## src/rtl/bit_serial_adder.sv

```systemverilog
// bit_serial_adder: multi-cycle WIDTH-bit adder built around a single
// one_bit_full_adder. Operands are shifted out LSB first, one bit per clock,
// and the sum bits are shifted into the result register from the top.
//
// Handshake: start is accepted on any rising edge where busy=0 (IDLE or
// DONE); start while busy=1 is dropped, not queued. busy is high for WIDTH
// cycles after the accepting edge; done then pulses for exactly one cycle,
// and sum/c_out/overflow stay valid until the next accepted start.
//
// Ports:
//   clock      rising-edge clock
//   reset      asynchronous active-high reset
//   start      add request (sampled only when busy=0)
//   a, b       WIDTH-bit operands, captured on the accepting edge
//   c_in       carry-in, captured on the accepting edge
//   busy       high while bits are being processed
//   done       one-cycle completion pulse
//   sum        WIDTH-bit result register
//   c_out      carry out of bit WIDTH-1
//   overflow   signed overflow flag (0 unless BIT_SERIAL_ADDER_OVERFLOW_EN)
//   dbg_state  current FSM state (IDLE=0, RUN=1, DONE=2)
//
// Configuration macro: BIT_SERIAL_ADDER_OVERFLOW_EN builds the overflow
// register; when undefined the overflow port is tied to 0.

module one_bit_full_adder (
    input  logic a,
    input  logic b,
    input  logic c_in,
    output logic sum,
    output logic c_out
);
    assign sum   = a ^ b ^ c_in;
    assign c_out = (a & b) | (c_in & (a ^ b));
endmodule

module bit_serial_adder #(
    parameter int WIDTH = 64
) (
    input  logic             clock,
    input  logic             reset,
    input  logic             start,
    input  logic [WIDTH-1:0] a,
    input  logic [WIDTH-1:0] b,
    input  logic             c_in,
    output logic             busy,
    output logic             done,
    output logic [WIDTH-1:0] sum,
    output logic             c_out,
    output logic             overflow,
    output logic [1:0]       dbg_state
);
    localparam int CNT_W = (WIDTH > 1) ? $clog2(WIDTH) : 1;
    localparam logic [CNT_W-1:0] LAST_BIT = CNT_W'(WIDTH - 1);

    localparam logic [1:0] IDLE = 2'd0;
    localparam logic [1:0] RUN  = 2'd1;
    localparam logic [1:0] DONE = 2'd2;

    logic [1:0]       state_q;
    logic [WIDTH-1:0] a_sr;
    logic [WIDTH-1:0] b_sr;
    logic             carry_q;
    logic [CNT_W-1:0] count_q;
    logic [WIDTH-1:0] sum_q;
    logic             c_out_q;

    logic fa_sum;
    logic fa_cout;
    logic accept;
    logic last_bit;

    one_bit_full_adder u_fa (
        .a     (a_sr[0]),
        .b     (b_sr[0]),
        .c_in  (carry_q),
        .sum   (fa_sum),
        .c_out (fa_cout)
    );

    // A request is only seen outside RUN; DONE accepts directly so a held
    // start runs back-to-back without an IDLE cycle.
    assign accept   = start && (state_q != RUN);
    assign last_bit = (state_q == RUN) && (count_q == LAST_BIT);

    always_ff @(posedge clock or posedge reset) begin
        if (reset) begin
            state_q <= IDLE;
            a_sr    <= '0;
            b_sr    <= '0;
            carry_q <= 1'b0;
            count_q <= '0;
            sum_q   <= '0;
            c_out_q <= 1'b0;
        end else begin
            case (state_q)
                RUN: begin
                    // New sum bit enters at the MSB; after WIDTH shifts bit 0
                    // of the operands has reached sum[0].
                    sum_q   <= {fa_sum, sum_q[WIDTH-1:1]};
                    carry_q <= fa_cout;
                    a_sr    <= a_sr >> 1;
                    b_sr    <= b_sr >> 1;
                    count_q <= count_q + CNT_W'(1);
                    if (last_bit) begin
                        c_out_q <= fa_cout;
                        state_q <= DONE;
                    end
                end
                default: begin
                    if (accept) begin
                        a_sr    <= a;
                        b_sr    <= b;
                        carry_q <= c_in;
                        count_q <= '0;
                        sum_q   <= '0;
                        c_out_q <= 1'b0;
                        state_q <= RUN;
                    end else begin
                        // DONE falls back to IDLE; results are held.
                        state_q <= IDLE;
                    end
                end
            endcase
        end
    end

`ifdef BIT_SERIAL_ADDER_OVERFLOW_EN
    logic overflow_q;

    // On the last bit carry_q is the carry into the MSB and fa_cout the
    // carry out of it; their XOR is the two's-complement overflow.
    always_ff @(posedge clock or posedge reset) begin
        if (reset) begin
            overflow_q <= 1'b0;
        end else if (accept) begin
            overflow_q <= 1'b0;
        end else if (last_bit) begin
            overflow_q <= carry_q ^ fa_cout;
        end
    end

    assign overflow = overflow_q;
`else
    assign overflow = 1'b0;
`endif

    assign busy      = (state_q == RUN);
    assign done      = (state_q == DONE);
    assign sum       = sum_q;
    assign c_out     = c_out_q;
    assign dbg_state = state_q;

endmodule

```

## config.mk

```make
export PLATFORM = ihp-sg13g2
export DESIGN_NAME = bit_serial_adder
export DESIGN_NICKNAME = d
export VERILOG_FILES = /design/src/rtl/bit_serial_adder.sv
export SDC_FILE = /design/constraint.sdc
export NUM_CORES = 1
export LEC_CHECK = 0
export ABC_CLOCK_PERIOD_IN_PS = 4000
export BUFFER_PORTS_ARGS = -buffer_cell sg13g2_buf_4
export CAP_MARGIN = 20
export CORE_UTILIZATION = 50
export CTS_CLUSTER_SIZE = 5
export DETAILED_ROUTE_END_ITERATION = 12
export GPL_TIMING_DRIVEN = 0
export HOLD_SLACK_MARGIN = 0.08
export PLACE_DENSITY = 0.75
export SETUP_SLACK_MARGIN = 0.15
export SYNTH_ARGS = -nofsm -noshare
export SYNTH_HDL_FRONTEND = slang
export SYNTH_SLANG_ARGS = --single-unit
export TNS_END_PERCENT = 10
```

## constraint.sdc

```tcl
create_clock -name clock -period 4 [get_ports clock]
set_input_delay 0.2 -clock clock [delete_from_list [all_inputs] [get_ports clock]]
set_output_delay 0.2 -clock clock [all_outputs]
set_load 0.005 [all_outputs]
```

[Word level (Yosys, flattened, before mapping)]
Index checks and enable logic that the tools add are counted.
Word-level totals
  input port bits: 132
  output and inout bits: 70
  register bits after elaboration: 202
  word-level logic and storage cells: 38
Cells by class
  bitwise gates (word level): 5
  reduce and logical (&&, ||, !) cells: 4
  muxes and demuxes: 16
  $add $sub $neg: 1
  eq/ne operators: 5
Operator list (count)
  $mux W64: 6
  $mux W6: 2
  $add A6 B1 Y6 const B: 1
  $eq A6 B6 Y1 const B: 1
  $mux W1: 6
  $mux W2: 2
  $ne A2 B1 Y1 const B: 2
  $and A1 B1 Y1: 2
  $eq A2 B1 Y1 const B: 1
  $eq A2 B2 Y1 const B: 1
  $logic_and A1 B1 Y1: 2
  $reduce_and A2 Y1: 1
  $reduce_bool A2 Y1: 1
  $xor A1 B1 Y1: 2
  $or A1 B1 Y1: 1

[Longest topological paths before layout]
Gate-level depths: netlist of the first run.
  depth after elaboration: 5
  gate-level depth with buffers: 8

[Modules after synthesis]
A second synthesis of the first run with hierarchy kept.
Unflattened totals
  cell total of the unflattened synthesis: 1031
  area, all modules: 17683.1 µm²
Modules (own cells, without submodules)
  bit_serial_adder: area each 17630.5 µm², seq. area each 9895.7 µm², times used 1, cells each 1026
  one_bit_full_adder: area each 52.6 µm², seq. area each 0.0 µm², times used 1, cells each 5

[Least setup slack after synthesis of the first run]
No wires, ideal clock.
  path kind: register to register
  start: reg state_q[1], in the netlist dbg_state[1]
  end: reg c_out_q, in the netlist c_out
  setup slack: 3080 ps
  data arrival time: 798 ps
  cell stages (with the launch flop): 7
  buffers on the path: 2
  library setup time: 122 ps
  required time: 3878 ps
  period minus slack after synthesis: 920 ps
  path through: dfrbpq_1 nand2b_2 buf_8 inv_8 buf_16 and4_2 mux2_1
On the way
  cells in the longest elaborated chain, start to end: 4
RTL lines
  from (decl): line 60  | logic [1:0] state_q;
  from (signal assigned): line 88  | state_q <= IDLE;
  from (signal assigned): line 107  | state_q <= DONE;
  from (signal assigned): line 118  | state_q <= RUN;
  $eq A2 B1 Y1 / $ne A2 B1 Y1 (equally long branches): line 84, 96, 83
  $logic_and A1 B1 Y1, on equally long branches: line 84, 83
  $ne A2 B1 Y1 (no source line) / $reduce_bool A2 Y1 (equally long branches)
  $reduce_and A2 Y1 (no source line)
  to (signal assigned): line 106  | c_out_q <= fa_cout;
  to (decl): line 66  | logic c_out_q;
Several ways; a longest one is shown, not always the timed one.
A chain may end at the register's enable or synchronous reset.

[Worst setup path in the final report of the first run]
  start: reg state_q[1], in the netlist dbg_state[1]
  end: out busy
On the way
  cells in the longest elaborated chain, start to end: 1
RTL lines
  $eq A2 B1 Y1: line 148  | assign busy = (state_q == RUN);
  to (decl): line 46  | output logic busy,
Every way passes these cells.

==> metrics.md, run 1 <==
| Metric | Value |
|---|---|
| Status | finished, final reports clean |
| Num tapcells | 0 |
| Warnings from Yosys | 1 |
| Path depth of the worst reg2reg path | 11 |
| CTS H-Tree Depth | 3 |
| Hold Crit Start | b[29] |
| Post-synth top flop | dfrbpq_1 |
| Cell Rows | 48 |
| Seq cells post-synth | 202 |
| GR Overflow Total | 0 |
| CP arrival | 2.07 ns |
| Top-count cell post-synth | dfrbpq_1 |
| DR DRC count | 0 |
| Startpoint types | flip-flop |
| CP peak stage delay | 0.23 ns |
| Pwr Density | 362 mW/mm^2 |
| Post-DRT Antenna Nets | 0 |
| List of most frequent post-synthesis cells | dfrbpq_1 (202), o21ai_1 (193), nand2_1 (192) |
| Post-place setup slack | 2.00 ns |
| Core footprint | 0.0336 mm^2 |
| Fill cell count | 1545 |
| Worst skew pair latency | 0.31 ns |
| WP buf/inv | 10 |
| Iteration-0 DRC count of the detailed router | 327 |
| CP cell instances | nand2b_2, buf_8, buf_1, inv_8, buf_16, buf_1, buf_8, buf_1, buf_2, buf_1, buf_4 |
| Dpl cells | 1342 |
| Period minus WS final | 2.27 ns |
| PnR worst setup slack | 1.73 ns |
| Resized cells post-CTS | 0 |
| Footprint of the multi-input gates | 0.00642 mm^2 |
| Port Buffers | 199 |
| Initial antenna violation count | 0 |
| Max-cap violations | 0 |
| Area growth from synthesis to layout | 35.8% |
| Critical path data required time | 3.80 ns |
| Slew HR | 89.3% |
| Detailed Place HPWL | 29.4 mm |
| Post-synthesis mux area share | 0.842% |
| Worst reg2reg path startpoint | dbg_state[1] |
| Largest net degree at the start of global routing | 9 |
| Leakage power | 844 nW |
| DIE AREA | 0.0487 mm^2 |
| Number of top-level pins | 202 |
| Placement Cell Area | 0.0210 mm^2 |
| Drt via density | 5.84 |
| Total track usage | 10.3% |
| Xor/xnor cell area share of the yosys netlist | 0.253% |
| Mapped Area | 0.0172 mm^2 |
| Clock-pin slew on the worst setup and hold paths | 0.02 ns |
| Final Hold Viols | 0 |
| Post-synthesis cell count | 1027 |
| Hold WC Path Type | in2reg |
| DRT Pass-1 Iters | 5 |
| FMAX | 440 MHz |
| First-pass GRT wire length | 59.4 mm |
| Largest cells by area after synthesis | dfrbpq_1 (57%), o21ai_1 (10%), nand2_1 (8.1%) |
| Syn_nets | 1159 |
| Cells on Worst Hold Path | 3 |
| Setup TNS | 0 ns |
| Final Util | 69.7% |
| CTS root buffer | buf_8 |
| Compound-gate portion of the synthesized area | 17.1% |
| Die W | 221 um |
| DR vias | 8192 |
| Share of cells above drive strength 1 | 23.2% |
| Slew Limit Fails | 0 |
| FF-to-FF setup slack | 2.08 ns |
| Finished Layout Cells | 1402 |
| Number of global-route vias before repair | 8839 |
| Post-route cell area | 0.0234 mm^2 |
| Routed WL | 38.2 mm |
| Synth cell types | 24 |
| Num CTS Buffers | 50 |
| Clk_skew | 0.00638 ns |
| Sequential area share after synthesis | 57.4% |
| Final Total Pwr | 8.47 mW |
| Cell family with most CP delay | buffers and inverters |
| Min-Delay Endpoint | b_sr[29] |
| CTS Sinks | 202 |
| # diodes | 0 |
| Register area | 0.00990 mm^2 |
| Tcrit/Tclk final | 56.8% |
| Top cell type's share of synthesized area | 57.4% |
| CTS max path bufs | 3 |
| Crit. End Element | primary output |
| Final Setup Violations | 0 |
| RSZ-0062 raised after global routing | no |
| Post-synthesis simple-gate area fraction | 19.0% |
| Synth area leader | dfrbpq_1 |
| WHS | 0.105 ns |
| CP most frequent cell | buf_1 |
| Worst-path fanout max | 8 |
| Starting Density | 51.3% |
| Routed length per placed instance | 27.2 um |
| DIE HEIGHT | 221 um |
| Largest family of logic cells by synthesized area | simple AND/OR/NAND/NOR gates |
| Setup Fix Bufs, Post-CTS | 0 |
| GPL Wtd Cong | 0.527 |
| Max-fanout violation count | 0 |
| WS Path Type | reg2out |
| Nets | 1528 |
| Syn_area_per_cell | 16.8 um^2 |
| Worst slew pin tran | 0.269 ns |
| Reg2reg end | a_sr[56] |
| CTS tree | built |
| Critical path origin | dbg_state[1] |
| # hold bufs at CTS | 2 |
| Maximum vdd drop | 5.81 mV |
| Critical Path Slowest Stage Cell | buf_1 |
## layer usage
| layer | track usage, % | routed length (um) | part of all wire, % |
|---|---|---|---|
| Metal2 | 25.0 | 19700 | 52 |
| Metal3 | 17.0 | 17800 | 47 |
| Metal4 | 0.0632 | 669 | 1.8 |
| Metal5 | 0 | 9 | 0.024 |
## cells in the final DEF, fill, tap and decap left out, types with 2 or more instances in the layout
master         netlist  routed
inv_1                6       6
buf_1               18     134
dfrbpq_1           202     202
nor2_1               4       4
buf_8                5      15
xor2_1               2       2
nor2b_1            127     127
nand2_1            192     192
o21ai_1            193     193
dlygate4sd3_1        0       2
a21oi_1            132     132
nand3b_1             2       2
nand2b_1            65      65
buf_4                8     207
nand3_1              4       4
buf_16               1      49
mux2_1               8       8
buf_2               51      51
## worst register-to-register path, stage by stage (launching register included)
cell and delay (ns):
dfrbpq_1 0.20, nand2b_2 0.13, buf_8 0.09, buf_1 0.19, inv_8 0.05, buf_16 0.07, buf_1 0.23, buf_8 0.15
buf_1 0.23, buf_2 0.16, buf_1 0.19, o21ai_1 0.11
## kinds of logic after synthesis
group	after synthesis
AND/OR/NAND/NOR	398
AO/OA/AOI/OAI	325
flip-flops	202
buffers and inverters	90
multiplexers	8
XOR/XNOR	3
other	1
## area by class of cell
class                      count  share of cell area, %
tie                            1                 0.0310
clock buffer                  58                   10.3
sequential                   202                   42.3
buffer                        83                   3.73
multi-input combinational    734                   27.4
timing repair buffer         317                   16.1
inverter                       7                  0.217
## how the worst max path moves through the flow
stage,slack [ns],depth (start not counted),to
floorplan,0.17,1,a_sr[0]
finish,1.73,11,busy
detailed placement,2.00,11,busy
global placement,-1.29,2,a_sr[12]
global route,1.52,11,busy
CTS,1.66,11,busy
## flip-flops by register name (all words and copies together), names as in the netlist
signal     cells
a_sr          64
b_sr          64
c_out          1
carry_q        1
count_q        6
dbg_state      2
sum           64
## report_power, final
part           switching, mW  internal (mW)
logic                  0.710          0.897
clock network          0.741           1.91
registers              0.323           3.89
Power figures use the tool's default switching activity.
==> run 2: changes to the inputs <==
--- a/config.mk
+++ b/config.mk
@@ -5,15 +5,15 @@
 export SDC_FILE = /design/constraint.sdc
 export NUM_CORES = 1
 export LEC_CHECK = 0
-export ABC_CLOCK_PERIOD_IN_PS = 4000
+export ABC_CLOCK_PERIOD_IN_PS = 2250
 export BUFFER_PORTS_ARGS = -buffer_cell sg13g2_buf_4
 export CAP_MARGIN = 20
-export CORE_UTILIZATION = 50
+export CORE_UTILIZATION = 55
 export CTS_CLUSTER_SIZE = 5
 export DETAILED_ROUTE_END_ITERATION = 12
 export GPL_TIMING_DRIVEN = 0
 export HOLD_SLACK_MARGIN = 0.08
-export PLACE_DENSITY = 0.75
+export PLACE_DENSITY = 0.78
 export SETUP_SLACK_MARGIN = 0.15
 export SYNTH_ARGS = -nofsm -noshare
 export SYNTH_HDL_FRONTEND = slang
==> constraint.sdc (replaced) <==
create_clock -name clock -period 2.25 [get_ports clock]
set_input_delay 0.1125 -clock clock [delete_from_list [all_inputs] [get_ports clock]]
set_output_delay 0.1125 -clock clock [all_outputs]
set_load 0.005 [all_outputs]
==> run 2 against run 1 <==
Effect of this change:
- clock skew about the same
- cell count up 8.8%
- sequential power rose by 79%
- power up 81%
- setup slack got worse by 1.4 ns
- design area increased by 8.8%
- highest routed layer is now Metal4
- via count up 13%
- utilization rose by 13 points
- global-route usage is 2.3 points higher
- count of clock-buffer cells in the layout unchanged
- critical endpoint unchanged
- register-to-register slack got worse by 1.6 ns
==> metrics.md, run 2 (synthesized netlist as in run 1, its figures left out) <==
| Metric | Value |
|---|---|
| DIE HEIGHT | 212 um (-3.9%) |
| Area growth from synthesis to layout | 47.7% |
| Slew Limit Fails | 0 (unchanged) |
| Final Hold Viols | 0 (unchanged) |
| Tcrit/Tclk final | 86.7% |
| Critical path origin | dbg_state[1] |
| Cells on Worst Hold Path | 3 (unchanged) |
| Max-cap violations | 0 (unchanged) |
| CTS root buffer | buf_8 |
| RSZ-0062 raised after global routing | no |
| Core footprint | 0.0307 mm^2 (-8.6%) |
| Post-DRT Antenna Nets | 0 (unchanged) |
| Status | finished, final reports clean |
| Num tapcells | 0 (unchanged) |
| Worst slew pin tran | 0.289 ns (+0.0199 ns) |
| Routed wl Metal4 | 2.30 mm (+240%) |
| Hold WC Path Type | in2reg |
| CTS H-Tree Depth | 3 (unchanged) |
| Num CTS Buffers | 50 (unchanged) |
| Initial antenna violation count | 0 (unchanged) |
| Detailed Place HPWL | 28.2 mm (-4.0%) |
| WHS | 0.115 ns (+0.0100 ns) |
| Fill cell count | 1018 (-34%) |
| Metal3 Wirelength | 18.0 mm (+1.0%) |
| Max-fanout violation count | 0 (unchanged) |
| Hold Crit Start | c_in |
| CTS max path bufs | 3 (unchanged) |
| Setup Fix Bufs, Post-CTS | 0 (unchanged) |
| GR Overflow Total | 0 (unchanged) |
| Total track usage | 12.6% (+2.3 points) |
| Period minus WS final | 1.95 ns |
| DR vias | 9237 (+13%) |
| Die W | 212 um (-3.9%) |
| Footprint of the multi-input gates | 0.00642 mm^2 (unchanged) |
| Path depth of the worst reg2reg path | 11 (unchanged) |
| Startpoint types | flip-flop |
| CP arrival | 1.84 ns (-0.23 ns) |
| Cell Rows | 46 (-4.2%) |
| Number of global-route vias before repair | 9364 (+5.9%) |
| Slew HR | 88.5% (-0.79 points) |
| PnR worst setup slack | 0.300 ns (-1.43 ns) |
| Port Buffers | 199 (unchanged) |
| Clock-pin slew on the worst setup and hold paths | 0.02 ns (about the same) |
| WS Path Type | reg2out |
| Crit. End Element | primary output |
| GPL Wtd Cong | 0.539 (+2.4%) |
| Nets | 1652 (+8.1%) |
| Most common cell after layout, fill and taps aside | buf_4 |
| Final Total Pwr | 15.4 mW (+81%) |
| Routed WL | 43.5 mm (+14%) |
| Post-place setup slack | 0.336 ns (-1.66 ns) |
| First-pass GRT wire length | 66.4 mm (+12%) |
| FMAX | 513 MHz |
| Maximum vdd drop | 9.10 mV (+57%) |
| Worst-path fanout max | 8 (unchanged) |
| Iteration-0 DRC count of the detailed router | 539 (+65%) |
| Setup TNS | 0 ns (unchanged) |
| DIE AREA | 0.0450 mm^2 (-7.7%) |
| Reg2reg end | a_sr[35] |
| Share of cells above drive strength 1 | 21.6% (-1.6 points) |
| Pwr Density | 603 mW/mm^2 (+67%) |
| CTS Sinks | 202 (unchanged) |
| Routed length per placed instance | 28.5 um (+4.6%) |
| DRT Pass-1 Iters | 5 (unchanged) |
| Leakage power | 614 nW (-27%) |
| Most frequent cells in the layout | buf_4 (207), dfrbpq_1 (202), o21ai_1 (193) |
| FF-to-FF setup slack | 0.48 ns (-1.60 ns) |
| Drt via density | 6.05 (+3.6%) |
| Finished Layout Cells | 1526 (+8.8%) |
| Dpl cells | 1340 (-0.15%) |
| Largest net degree at the start of global routing | 9 (unchanged) |
| Min-Delay Endpoint | carry_q |
| Number of top-level pins | 202 (unchanged) |
| Starting Density | 56.1% (+4.8 points) |
| # diodes | 0 (unchanged) |
| Routed Metal2 length | 23.2 mm (+18%) |
| Register area | 0.00990 mm^2 (unchanged) |
| CTS tree | built |
| Clk_skew | 0.00687 ns (+0.000486 ns) |
| Critical path data required time | 2.14 ns (-1.66 ns) |
| Final Setup Violations | 0 (unchanged) |
| Worst skew pair latency | 0.31 ns (about the same) |
| DR DRC count | 0 (unchanged) |
| Worst reg2reg path startpoint | dbg_state[1] |
run 2: cell count changes in the layout (fill, tap and decap cells not counted):
cell / change
buf_2: +3
buf_1: -5
inv_2: +1
inv_1: -1
dlygate4sd3_1: +126
run 2: per-layer routing:
metal / track usage [%] / part of all wire, % / vias up
Metal1: - / - / 4580
Metal2: 33.3 / 53 / 4314
Metal3: 18.2 / 41 / 343
Metal4: 0.728 / 5.3 / 0
Metal5: 0 / 0 / -
run 2: area by class of cell:
cell class,instances,area share [%]
Multi-Input combinational cell,734,25.2
Inverter,7,0.207
Buffer,83,3.43
Timing Repair Buffer,441,22.8
Tie cell,1,0.0285
Clock buffer,58,9.47
Sequential cell,202,38.9
run 2: critical path, stage by stage (launching register included):
cell      delay, ns
dfrbpq_1       0.20
nand2b_2       0.13
buf_8          0.09
buf_2          0.14
inv_8          0.04
buf_16         0.07
buf_2          0.15
buf_8          0.12
buf_2          0.13
buf_2          0.12
buf_1          0.18
buf_4          0.15
run 2: worst max path at each step:
| stage | slack, ns | cells past startpoint | end |
|---|---|---|---|
| 3_5_place_dp | 0.34 | 12 | b_sr[11] |
| 5_1_grt | 0.17 | 11 | busy |
| 4_1_cts | 0.20 | 11 | busy |
| 2_1_floorplan | 0.19 | 1 | a_sr[0] |
| 6_report | 0.30 | 11 | busy |
| 3_3_place_gp | -0.57 | 2 | b_sr[40] |
run 2: what timing repair did:
item	CTS	global route
hold endpoints to repair	128	0
hold buffers	128	0
setup endpoints to repair	1	1
gates resized for setup	2	1
cloned	0	0
run 2: power breakdown:
part           switching [mW]  total, mW  internal, mW
sequential              0.619       7.53          6.91
combinational            1.37       3.09          1.71
clock                    1.34       4.74          3.40
run 2: through the flow:
stage | util [%] | area [um^2]
floorplan | - | 17200
detailed placement | 68.2 | 21000
global route | 82.9 | 25500
global placement | 65.5 | 20100
finish | 82.9 | 25500
CTS | 82.9 | 25500
==> run 3: changes to the inputs <==
==> constraint.sdc (replaced) <==
create_clock -name clock -period 2.25 [get_ports clock]
set_input_delay 0.45 -clock clock [delete_from_list [all_inputs] [get_ports clock]]
set_output_delay 0.45 -clock clock [all_outputs]
set_load 0.005 [all_outputs]
==> run 3 against run 2 <==
Effect of this change:
- routed wire length fell by 13%
- cell count fell by 8.3%
- combinational power is 6.8% lower
- register-to-register slack better by 0.19 ns
- sequential share of layout area is 3.4 points higher
- global-route usage is 1.6 points lower
- utilization is 6.6 points lower
- first-iteration DRC count decreased by 31%
- sequential power down 0.5%
- sequential cell count did not move
- die area unchanged
- critical path depth is the same
==> metrics.md, run 3 (synthesized netlist as in run 1, its figures left out) <==
| Metric | Value |
|---|---|
| Clk_skew | 0.00743 ns (+0.000562 ns) |
| GR Overflow Total | 0 (unchanged) |
| DRT Pass-1 Iters | 4 (-1) |
| Detailed Place HPWL | 28.5 mm (+1.0%) |
| Num CTS Buffers | 50 (unchanged) |
| Drt via density | 5.89 (-2.7%) |
| CTS Sinks | 202 (unchanged) |
| DIE HEIGHT | 212 um (unchanged) |
| Nets | 1526 (-7.6%) |
| CP arrival | 1.52 ns (-0.32 ns) |
| Most common cell after layout, fill and taps aside | buf_4 |
| Maximum vdd drop | 6.69 mV (-27%) |
| Slew Limit Fails | 0 (unchanged) |
| # hold bufs at CTS | 0 (-100%) |
| Area growth from synthesis to layout | 35.9% |
| Initial antenna violation count | 0 (unchanged) |
| Routed WL | 38.0 mm (-13%) |
| GPL Wtd Cong | 0.543 (+0.69%) |
| Pwr Density | 644 mW/mm^2 (+6.8%) |
| Setup TNS | 0 ns (unchanged) |
| Num tapcells | 0 (unchanged) |
| Most frequent cells in the layout | buf_4 (210), dfrbpq_1 (202), o21ai_1 (193) |
| Worst skew pair latency | 0.31 ns (about the same) |
| Tcrit/Tclk final | 87.4% (+0.77 points) |
| Period minus WS final | 1.97 ns (+0.0172 ns) |
| Leakage power | 678 nW (+10%) |
| DR DRC count | 0 (unchanged) |
| FMAX | 508 MHz (-0.88%) |
| Share of cells above drive strength 1 | 23.6% (+2.0 points) |
| Startpoint types | flip-flop |
| CTS max path bufs | 3 (unchanged) |
| Setup Fix Bufs, Post-CTS | 0 (unchanged) |
| Total track usage | 11.0% (-1.6 points) |
| # diodes | 0 (unchanged) |
| Finished Layout Cells | 1400 (-8.3%) |
| CTS root buffer | buf_8 |
| Routed length per placed instance | 27.1 um (-4.7%) |
| Critical path data required time | 1.80 ns (-0.34 ns) |
| Die W | 212 um (unchanged) |
| Clock-pin slew on the worst setup and hold paths | 0.02 ns (about the same) |
| Port Buffers | 199 (unchanged) |
| Hold WC Path Type | reg2reg |
| Final Setup Violations | 0 (unchanged) |
| Number of global-route vias before repair | 8625 (-7.9%) |
| Largest net degree at the start of global routing | 9 (unchanged) |
| Starting Density | 56.1% (unchanged) |
| Final Hold Viols | 0 (unchanged) |
| Post-route cell area | 0.0234 mm^2 (-8.0%) |
| Worst-path fanout max | 8 (unchanged) |
| First-pass GRT wire length | 58.3 mm (-12%) |
| Dpl cells | 1342 (+0.15%) |
| Status | finished, final reports clean |
| WS Path Type | reg2out |
| DR vias | 8248 (-11%) |
| Cell Rows | 46 (unchanged) |
| Iteration-0 DRC count of the detailed router | 373 (-31%) |
| Max-cap violations | 0 (unchanged) |
| Max-fanout violation count | 0 (unchanged) |
| Number of top-level pins | 202 (unchanged) |
| CTS H-Tree Depth | 3 (unchanged) |
| Crit. End Element | primary output |
| Core footprint | 0.0307 mm^2 (unchanged) |
| CTS tree | built |
| Placement Cell Area | 0.0210 mm^2 (about the same) |
| Post-DRT Antenna Nets | 0 (unchanged) |
| Slew HR | 90.0% (+1.5 points) |
| Worst slew pin tran | 0.252 ns (-0.0375 ns) |
| DIE AREA | 0.0450 mm^2 (unchanged) |
| RSZ-0062 raised after global routing | no |
[run 3: worst paths after layout]
path / startpoint / to / slack [ns] / depth (start not counted)
min in group asynchronous: reset / sum[17] / 0.67 / 4
hold / removal: a_sr[27] / a_sr[26] / 0.27 / 2
max in group asynchronous: reset / sum[49] / 0.86 / 7
setup / recovery: dbg_state[1] / busy / 0.28 / 11
hold reg to reg: a_sr[27] / a_sr[26] / 0.27 / 2
setup reg to reg: dbg_state[1] / a_sr[4] / 0.67 / 11
[run 3: final cells by class]
type	count	area [um^2]
flip-flops and latches	202	9900
plain buffers	83	873
tie cells	1	7.26
fillers	1248	7280
repair buffers	315	3770
multi-input cells	734	6420
clock buffers	58	2410
inverters	7	56.2
[run 3: per-layer routing]
metal   GRT usage (%)  up-vias  wire length, um
Metal5              0        -                1
Metal3           17.1      147            16900
Metal2           27.9     3781            20000
Metal1              -     4318                -
Metal4          0.177        2             1030
[run 3: power by group]
| part | internal (mW) | switching [mW] | total, mW |
|---|---|---|---|
| combinational | 1.60 | 1.28 | 2.88 |
| clock | 3.40 | 1.32 | 4.71 |
| sequential | 6.91 | 0.581 | 7.49 |
[run 3: metrics by stage]
stage / util, % / total power, mW / setup WS, ns / hold WS, ns
2_1_floorplan: - / 8.94 / 0.706 / 0.260
3_3_place_gp: 65.6 / 10.2 / 0.220 / 0.262
3_5_place_dp: 68.3 / 10.4 / 0.0257 / 0.270
4_1_cts: 76.2 / 15.1 / 0.168 / 0.269
5_1_grt: 76.3 / 15.6 / 0.188 / 0.283
6_report: 76.3 / 15.1 / 0.283 / 0.271
[run 3: worst max-delay path, cell delays in order, from the launching register on]
cell and delay [ns]:
dfrbpq_1 0.19, nand2b_2 0.13, buf_8 0.09, buf_4 0.10
inv_8 0.03, buf_16 0.07, buf_8 0.08, buf_8 0.08
buf_4 0.11, buf_2 0.10, buf_4 0.12, buf_4 0.10
[run 3: what timing repair did]
action / 4_1_cts / 5_1_grt
setup endpoints to repair: 1 / 1
resized for setup: 7 / 2
hold endpoints to repair: 0 / 0
